`src/rtl/pc_seq_pkg.sv`:
```
// Shared types and constants for the program-counter sequencer.
// Optional build macro: PC_SEQ_RETIRE_CNT_EN (adds a retired-instruction counter).
package pc_seq_pkg;

    localparam int ADDR_W_DEF      = 8;
    localparam int STACK_DEPTH_DEF = 4;

    localparam int PRIO_INC    = 0;
    localparam int PRIO_BRANCH = 1;
    localparam int PRIO_CALL   = 2;
    localparam int PRIO_RET    = 3;
    localparam int PRIO_HALT   = 4;

    typedef enum logic [1:0] {
        ST_FETCH,
        ST_EXEC,
        ST_HALTED,
        ST_FAULT
    } state_t;

    typedef enum logic [2:0] {
        ACT_INC    = 3'(PRIO_INC),
        ACT_BRANCH = 3'(PRIO_BRANCH),
        ACT_CALL   = 3'(PRIO_CALL),
        ACT_RET    = 3'(PRIO_RET),
        ACT_HALT   = 3'(PRIO_HALT)
    } act_t;

    // Highest-priority decoder request wins; untaken branch is a plain step.
    function automatic act_t resolve(
        input logic halt,
        input logic ret,
        input logic call,
        input logic br,
        input logic taken
    );
        act_t a;
        if (halt)            a = ACT_HALT;
        else if (ret)        a = ACT_RET;
        else if (call)       a = ACT_CALL;
        else if (br && taken) a = ACT_BRANCH;
        else                 a = ACT_INC;
        return a;
    endfunction

endpackage

```
`src/rtl/pc_sequencer_return_stack.sv`:
```
// Return-address LIFO; push and pop are never asserted together.
// Only the occupancy counter is reset, so stale entries are simply unreachable.
module return_stack #(
    parameter int W     = 8,
    parameter int DEPTH = 4,
    localparam int PW   = $clog2(DEPTH),
    localparam int LW   = PW + 1
) (
    input  logic          clk,
    input  logic          rst,
    input  logic          push,
    input  logic          pop,
    input  logic [W-1:0]  din,
    output logic [W-1:0]  top,
    output logic          full,
    output logic          empty,
    output logic [LW-1:0] level
);

    logic [W-1:0] mem [DEPTH];

    always_ff @(posedge clk or posedge rst) begin
        if (rst) begin
            level <= '0;
        end else if (push) begin
            level <= level + LW'(1);
        end else if (pop) begin
            level <= level - LW'(1);
        end
    end

    always_ff @(posedge clk) begin
        if (push) begin
            mem[level[PW-1:0]] <= din;
        end
    end

    assign top   = mem[PW'(level - LW'(1))];
    assign full  = (level == LW'(DEPTH));
    assign empty = (level == '0);

endmodule

```
`src/rtl/pc_sequencer.sv`:
```
// FETCH/EXEC sequencer driving PC en/overwrite, with a hardware return stack.
// Optional build macro: PC_SEQ_RETIRE_CNT_EN adds the retired_cnt output.
module pc_sequencer
    import pc_seq_pkg::*;
#(
    parameter int ADDR_W      = ADDR_W_DEF,
    parameter int STACK_DEPTH = STACK_DEPTH_DEF,
    localparam int LVL_W      = $clog2(STACK_DEPTH) + 1
) (
    input  logic              clk,
    input  logic              rst,
    input  logic [ADDR_W-1:0] pc_addr,
    input  logic              stall,
    input  logic              branch_req,
    input  logic              branch_taken,
    input  logic              call_req,
    input  logic              ret_req,
    input  logic              halt_req,
    input  logic              resume,
    input  logic [ADDR_W-1:0] target,
    output logic              pc_en,
    output logic              pc_overwrite,
    output logic [ADDR_W-1:0] pc_overwrite_data,
    output logic              halted,
    output logic              stack_fault,
    output logic [LVL_W-1:0]  stack_level
`ifdef PC_SEQ_RETIRE_CNT_EN
    ,
    output logic [15:0]       retired_cnt
`endif
);

    state_t            state, next_state;
    act_t              act;
    logic              push, pop;
    logic              full, empty;
    logic [ADDR_W-1:0] top;
    logic              fault_q;

    return_stack #(
        .W     (ADDR_W),
        .DEPTH (STACK_DEPTH)
    ) u_stack (
        .clk   (clk),
        .rst   (rst),
        .push  (push),
        .pop   (pop),
        .din   (pc_addr + ADDR_W'(1)),
        .top   (top),
        .full  (full),
        .empty (empty),
        .level (stack_level)
    );

    always_ff @(posedge clk or posedge rst) begin
        if (rst) begin
            state   <= ST_FETCH;
            fault_q <= 1'b0;
        end else begin
            state <= next_state;
            if (next_state == ST_FAULT) begin
                fault_q <= 1'b1;
            end
        end
    end

    assign act = resolve(halt_req, ret_req, call_req,
                         branch_req, branch_taken);

    // Controls are Mealy in EXEC so the PC moves on the edge leaving EXEC.
    always_comb begin
        next_state        = state;
        pc_en             = 1'b0;
        pc_overwrite      = 1'b0;
        pc_overwrite_data = '0;
        push              = 1'b0;
        pop               = 1'b0;
        unique case (state)
            ST_FETCH: next_state = ST_EXEC;
            ST_EXEC: begin
                if (!stall) begin
                    unique case (act)
                        ACT_HALT: next_state = ST_HALTED;
                        ACT_RET: begin
                            if (empty) begin
                                next_state = ST_FAULT;
                            end else begin
                                pc_overwrite      = 1'b1;
                                pc_overwrite_data = top;
                                pop               = 1'b1;
                                next_state        = ST_FETCH;
                            end
                        end
                        ACT_CALL: begin
                            if (full) begin
                                next_state = ST_FAULT;
                            end else begin
                                pc_overwrite      = 1'b1;
                                pc_overwrite_data = target;
                                push              = 1'b1;
                                next_state        = ST_FETCH;
                            end
                        end
                        ACT_BRANCH: begin
                            pc_overwrite      = 1'b1;
                            pc_overwrite_data = target;
                            next_state        = ST_FETCH;
                        end
                        ACT_INC: begin
                            pc_en      = 1'b1;
                            next_state = ST_FETCH;
                        end
                        default: next_state = ST_FETCH;
                    endcase
                end
            end
            ST_HALTED: begin
                if (resume) begin
                    next_state = ST_FETCH;
                end
            end
            ST_FAULT: next_state = ST_FAULT;
            default:  next_state = ST_FETCH;
        endcase
    end

    assign halted      = (state == ST_HALTED);
    assign stack_fault = fault_q;

`ifdef PC_SEQ_RETIRE_CNT_EN
    logic retire;

    assign retire = (state == ST_EXEC) && !stall &&
                    ((next_state == ST_FETCH) ||
                     (next_state == ST_HALTED));

    always_ff @(posedge clk or posedge rst) begin
        if (rst) begin
            retired_cnt <= '0;
        end else if (retire && (retired_cnt != 16'hFFFF)) begin
            retired_cnt <= retired_cnt + 16'd1;
        end
    end
`endif

endmodule

```
`config.mk`:
```
export PLATFORM = ihp-sg13g2
export DESIGN_NAME = pc_sequencer
export DESIGN_NICKNAME = d
export VERILOG_FILES = /design/src/rtl/pc_seq_pkg.sv /design/src/rtl/pc_sequencer_return_stack.sv /design/src/rtl/pc_sequencer.sv
export SDC_FILE = /design/constraint.sdc
export NUM_CORES = 1
export LEC_CHECK = 0
export ABC_AREA = 1
export BUFFER_PORTS_ARGS = -buffer_cell sg13g2_buf_4
export CAP_MARGIN = 10
export CELL_PAD_IN_SITES_DETAIL_PLACEMENT = 0
export CELL_PAD_IN_SITES_GLOBAL_PLACEMENT = 1
export CORE_MARGIN = 25
export CORE_UTILIZATION = 45
export CTS_BUF_LIST = sg13g2_buf_2
export DETAILED_ROUTE_END_ITERATION = 8
export PLACE_DENSITY = 0.93
export SLEW_MARGIN = 20
export SYNTH_ARGS = -nofsm -noshare
export SYNTH_HDL_FRONTEND = slang
export SYNTH_SLANG_ARGS = --single-unit
```
`constraint.sdc`:
```
create_clock -name clk -period 1.2 [get_ports clk]
set_input_delay 0 -clock clk [delete_from_list [all_inputs] [get_ports clk]]
set_output_delay 0 -clock clk [all_outputs]
set_load 0.02 [all_outputs]
```
==> impl_results.md, run 1 <==
- Area growth from synthesis to layout: 33.9%
- Dpl cell area: 4470 um^2
- Hold Path Origin: pc_addr[7]
- Final hold vios: 0
- Sequential area share after synthesis: 0.514
- Crit-path leading delay family: buffers and inverters
- PwrDens: 452 nW/um^2
- Mapped Cells: 212
- DR vias: 1,733
- Initial antenna violation count: 0
- CTS buffer count: 9
- Clock-pin slew on the worst setup and hold paths: 60 ps
- Chip Width: 140 um
- Port Buf Inserts: 39
- Clock Sinks: 38
- Max-fanout violation count: 0
- Vias per std cell: 5.24
- Final slew viol count: 0
- Max IR drop VDD: 4.15 mV
- Post-synth top cells: dfrbpq_1, nand2_1, inv_1
- CTS tree: built
- Fin crit period: 1310 ps
- Routed wire length per instance: 22.5 um
- Ys Warns: 1
- Metal4 WL: 238 um
- Main flop type after synthesis: dfrbpq_1
- Final wirelength: 7.45 mm
- ANT cells: 0
- Number of global-route vias before repair: 1,685
- Placer's final routability congestion estimate: 0.502
- CP max stage cell: dfrbpq_1
- Max Buffers Root-to-Sink: 2
- Layout Skew: 10.7 ps
- Avg Synthesized Cell Area: 17.1 um^2
- CP max FO: 3
- H-tree depth: 3
- WL Metal2: 4.20 mm
- Tcrit/Tclk final: 1.09
- Clk Latency, worst-skew pair: 250 ps
- RSZ-0062 raised after global routing: yes
- Setup-failing EPs final: 9
- Cell Rows: 23
- CP peak stage delay: 190 ps
- Pleak: 208 nW
- DRC: 0
- Fin area: 4850 um^2
- Max Clk Rate: 762 MHz
- Die height: 140 um
- Largest net degree at the start of global routing: 9
- CP bufs+invs: 5
- Crit Path Category: flip-flop to output pin
- Worst Setup Start Kind: flip-flop
- Crit path DAT: 1310 ps
- Share of layout cells above drive strength 1: 0.275
- HP Class: primary input to flip-flop
- Hold endpoint: u_stack.mem[1][7]
- MaxCap Viol Count: 0
- Core area: 7760 um^2
- Status: finished with violations
- CP endpoint kind: output pin
- I/O pins: 40
- TAP cells: 0
- Critical Path RT: 1200 ps
- Most common cell in the netlist: dfrbpq_1
- DIE AREA: 19,500 um^2
- Initial DRC count: 67
- WL Metal3: 3.01 mm
- Pre-CTS WS: 102 ps
- Drt pass-1 iters: 4
- Fin util: 0.625
- Setup TNS Final: -758 ps
- Worst reg2reg startpoint: state[1]
- GRT Total Usage: 0.0530
- Starting density of the core: 0.467
- Synth Cell Area: 3620 um^2
- Yosys top cell area share: 0.514
- FF-to-FF End: u_stack.mem[0][1]
- Worst-margin pin slew: 217 ps
- Relative slew slack: 0.913
- Post-synth top area cell: dfrbpq_1
- Post-synthesis cell type count: 26
- Sequence of cells on the critical path: inv_2, nand3b_1, inv_2, buf_1, nand3b_1, nor2_2, nor2b_2, buf_2, o21ai_1, buf_4
- R2r setup slk: 30 ps
- Worst setup margin: -113 ps
- Yosys reg bits: 38
- Detailed Place HPWL: 5.71 mm
- ANT nets after route: 0
- Synth area leaders: dfrbpq_1, mux2_1, nand2_1
- R2r worst-path depth: 8
- Hold-critical path depth: 5
- Nets: 356
- First-pass GRT wire length: 11.1 mm
- Grt ovf: 0
- Root Buffer: buf_2
- Fillers: 422
- Failing checks: setup timing
- Overall power: 2.19 mW
## metal layers
layer,GRT usage,part of all wire
Metal5,0,0
Metal3,0.0761,0.40
Metal4,0.00166,0.032
Metal2,0.142,0.56
## kinds of logic after synthesis
family	synth area share
AOI/OAI and AO/OA	0.141
xor gates and xnor gates	0.0280
buffers and inverters	0.0651
DFF	0.514
muxes	0.0801
other	0.00200
and+or+nand+nor	0.170
## timing repair
action,CTS,global route
setup buffers,15,13
hold buffers,1,1
gates resized for setup,9,9
hold endpoints to repair,4,1
pin swaps,7,6
setup endpoints to repair,9,24
## layout by cell type (no fill, tap or decap), types with 2 or more instances in the layout
cell,n
buf_4,43
dfrbpq_1,36
tiehi,32
nand2_1,26
buf_1,26
inv_1,21
a22oi_1,16
mux2_1,16
buf_2,16
o21ai_1,14
a21oi_1,12
nor2_1,10
nor2_2,9
nand2_2,8
a21o_1,8
xnor2_1,5
inv_4,4
inv_2,4
nor2b_1,4
nand3_1,4
nand3b_1,2
nand2b_1,2
xor2_1,2
dlygate4sd3_1,2
buf_8,2
dfrbpq_2,2
## metrics by stage
stage / hold WS (ps) / instances
finish: 43.5 / 331
global route: 45.2 / 331
CTS: 1.32 / 321
detailed placement: 193 / 294
global placement: 190 / 294
floorplan: 72.1 / 243
## how the worst max path moves through the flow
stage,slack (ps),startpoint,end,cells after the start
global placement,130,u_stack.level[0],u_stack.level[2],9
finish,-110,state[1],pc_overwrite_data[5],10
floorplan,160,u_stack.level[0],u_stack.level[2],9
global route,-230,state[1],pc_overwrite_data[6],10
detailed placement,100,state[1],pc_overwrite_data[5],8
CTS,-90,state[1],pc_overwrite_data[5],9
## flip-flops by register name, summed over array words and instances (netlist names)
name and cells:
u_stack.level 3, state 2, u_stack.mem 32, stack_fault 1
## final cells by class
type	count	area, um^2	area share
Clock buffer	9	81.6	0.0168
Clock inverter	2	10.9	0.00224
Inverter	27	176	0.0363
Multi-Input combinational cell	143	1530	0.315
Sequential cell	38	1870	0.384
Tie cell	32	232	0.0479
Timing Repair Buffer	80	956	0.197
## report_power, final
group          total, mW  switching [mW]  internal [mW]
Clock              0.415           0.263          0.152
Combinational      0.100          0.0480         0.0521
Sequential          1.68               0           1.68
Total               2.19           0.311           1.88
## worst reg2reg max path: cells and delay by family, from the launching register on
family | cells | stage delay (ps)
buffers and inverters | 4 | 390
DFF | 1 | 190
and+or+nand+nor | 3 | 290
muxes | 1 | 190
No activity file was read; power rests on OpenSTA's default activity.
==> run 2, diff against run 1 <==
--- a/config.mk
+++ b/config.mk
@@ -10,7 +10,6 @@
 export CAP_MARGIN = 10
 export CELL_PAD_IN_SITES_DETAIL_PLACEMENT = 0
 export CELL_PAD_IN_SITES_GLOBAL_PLACEMENT = 1
-export CORE_MARGIN = 25
 export CORE_UTILIZATION = 45
 export CTS_BUF_LIST = sg13g2_buf_2
 export DETAILED_ROUTE_END_ITERATION = 8
==> run 2 against run 1 <==
  * The flow still finishes with violations (setup timing)
  * First-iteration DRC count is 18% higher
  * Total power rose by 0.50%
  * Core utilization up 0.61 points
  * Largest cell class unchanged
  * Worst setup slack better by 31 ps
  * Critical path type unchanged
  * Flip-flop and latch count stayed put
==> impl_results.md, run 2 (synthesis results as in run 1) <==
- Vias per std cell: 5.25 (+0.23%)
- Setup TNS Final: -845 ps (-86.5 ps)
- Relative slew slack: 0.911 (-0.00248)
- Multi-input gate area: 1530 um^2 (unchanged)
- Routed wire length per instance: 22.1 um (-1.9%)
- MaxCap Viol Count: 0 (unchanged)
- DIE AREA: 15,600 um^2 (-20%)
- Crit Path Category: flip-flop to output pin
- Dpl cell area: 4450 um^2 (-0.41%)
- Clock-pin slew on the worst setup and hold paths: 70 ps (about the same)
- CP max FO: 6 (+3)
- H-tree depth: 3 (unchanged)
- Nets: 352 (-1.1%)
- I/O pins: 40 (unchanged)
- Final wirelength: 7.22 mm (-3.0%)
- Final slew viol count: 0 (unchanged)
- WL Metal2: 4.26 mm (+1.4%)
- ANT cells: 0 (unchanged)
- Chip Width: 125 um (-11%)
- Uppermost layer routed: Metal4
- Fin area: 4900 um^2 (+0.97%)
- Status: finished with violations
- Largest net degree at the start of global routing: 9 (unchanged)
- HP Class: primary input to flip-flop
- Initial antenna violation count: 0 (unchanged)
- Layout Skew: 18.2 ps (+7.54 ps)
- PwrDens: 450 nW/um^2 (-0.47%)
- Initial DRC count: 79 (+18%)
- DR vias: 1,716 (-0.98%)
- Worst-margin pin slew: 224 ps (+6.23 ps)
- Crit path DAT: 1280 ps (-30 ps)
- Root Buffer: buf_2
- Number of global-route vias before repair: 1,785 (+5.9%)
- Failing checks: setup timing
- Starting density of the core: 0.467 (unchanged)
- Share of layout cells above drive strength 1: 0.294 (+0.0187)
- Fillers: 430 (+1.9%)
- Fin util: 0.631 (+0.00608)
- R2r setup slk: -60 ps (-90 ps)
- Clock Sinks: 38 (unchanged)
- Cell Rows: 23 (unchanged)
- Area growth from synthesis to layout: 35.2%
- CTS tree: built
- Max IR drop VDD: 3.85 mV (-7.4%)
- Pleak: 206 nW (-0.94%)
- RSZ-0062 raised after global routing: yes
- GRT Total Usage: 0.0663 (+0.0133)
- Worst setup margin: -82.1 ps (+30.9 ps)
- WL Metal3: 2.86 mm (-5.1%)
- Grt ovf: 0 (unchanged)
- Critical Path RT: 1200 ps (about the same)
- Overall power: 2.20 mW (+0.50%)
- Max reg flops: 32 (unchanged)
- Commonest non-fill, non-tap cell in the layout: buf_4
- First-pass GRT wire length: 11.1 mm (+0.45%)
- CP endpoint kind: output pin
- Drt pass-1 iters: 4 (unchanged)
- Detailed Place HPWL: 5.39 mm (-5.5%)
- Core area: 7760 um^2 (unchanged)
- Worst Setup Start Kind: flip-flop
- Metal4 WL: 106 um (-55%)
- TAP cells: 0 (unchanged)
- Port Buf Inserts: 39 (unchanged)
- Final hold vios: 0 (unchanged)
- Tcrit/Tclk final: 1.07 (-0.0257)
- Commonest cells after routing, fill and taps aside: buf_4, dfrbpq_1, tiehi, nand2_1, inv_1
- Max Buffers Root-to-Sink: 2 (unchanged)
- Hold_ws: 33.3 ps (-10.2 ps)
- CTS buffer count: 9 (unchanged)
- Register area: 1870 um^2 (about the same)
- DRC: 0 (unchanged)
- ANT nets after route: 0 (unchanged)
- Max-fanout violation count: 0 (unchanged)
- Placer's final routability congestion estimate: 0.479 (-4.5%)
- Setup-failing EPs final: 16 (+7)
- Die height: 125 um (-11%)
- Fin crit period: 1280 ps (-30.9 ps)
- Clk Latency, worst-skew pair: 260 ps (about the same)
- Max Clk Rate: 780 MHz (+2.4%)
==> run 2: changes by cell type in the layout (fill, tap and decap cells not counted), sizes merged <==
cell and delta:
buf -4
==> run 2: what timing repair did <==
item,CTS,global route
hold buffers,2,0
setup buffers,14,12
setup endpoints to repair,9,44
pin swaps,5,5
gates resized for setup,14,13
endpoints found under the hold margin,5,0
==> run 2: worst paths after layout <==
path                             start                   end  cells after the start
setup reg to reg              state[1]     u_stack.mem[0][3]                     10
setup / recovery              state[1]  pc_overwrite_data[1]                      9
hold / removal              pc_addr[7]     u_stack.mem[0][7]                      5
max in group asynchronous          rst      u_stack.level[2]                      2
hold reg to reg            stack_fault           stack_fault                      1
min in group asynchronous          rst      u_stack.level[1]                      2
==> run 2: final cells by class <==
cell class / instances / share of cell area
clock buffers: 9 / 0.0167
inverters: 27 / 0.0359
repair buffers: 76 / 0.204
tie cells: 32 / 0.0474
multi-input cells: 143 / 0.312
clock inverters: 2 / 0.00222
flip-flops and latches: 38 / 0.381
==> run 2: layer usage <==
| metal | GRT usage | vias to the layer above |
|---|---|---|
| Metal2 | 0.185 | 748 |
| Metal3 | 0.0923 | 33 |
| Metal4 | 0 | 0 |
| Metal5 | 0 | - |
| Metal1 | - | 935 |
==> run 2: worst max-delay path, stage by stage (launching register included) <==
cell      delay (ps)
dfrbpq_2         210
inv_2             30
nand3b_1         110
buf_2            110
nor2_2            70
nand2b_2          60
nor2b_2          120
buf_8             90
o21ai_1           90
buf_4            130
==> run 2: stage by stage <==
stage,worst slack [ps],std cells
after floorplan,163,243
after CTS,-72.6,319
after detailed placement,86.6,292
final,-82.1,327
after global routing,-213,327
after global placement,116,292
==> run 2: power by group <==
| group | total (mW) | internal (mW) | switching (mW) |
|---|---|---|---|
| sequential | 1.68 | 1.68 | 0 |
| clock | 0.426 | 0.152 | 0.274 |
| combinational | 0.100 | 0.0521 | 0.0483 |
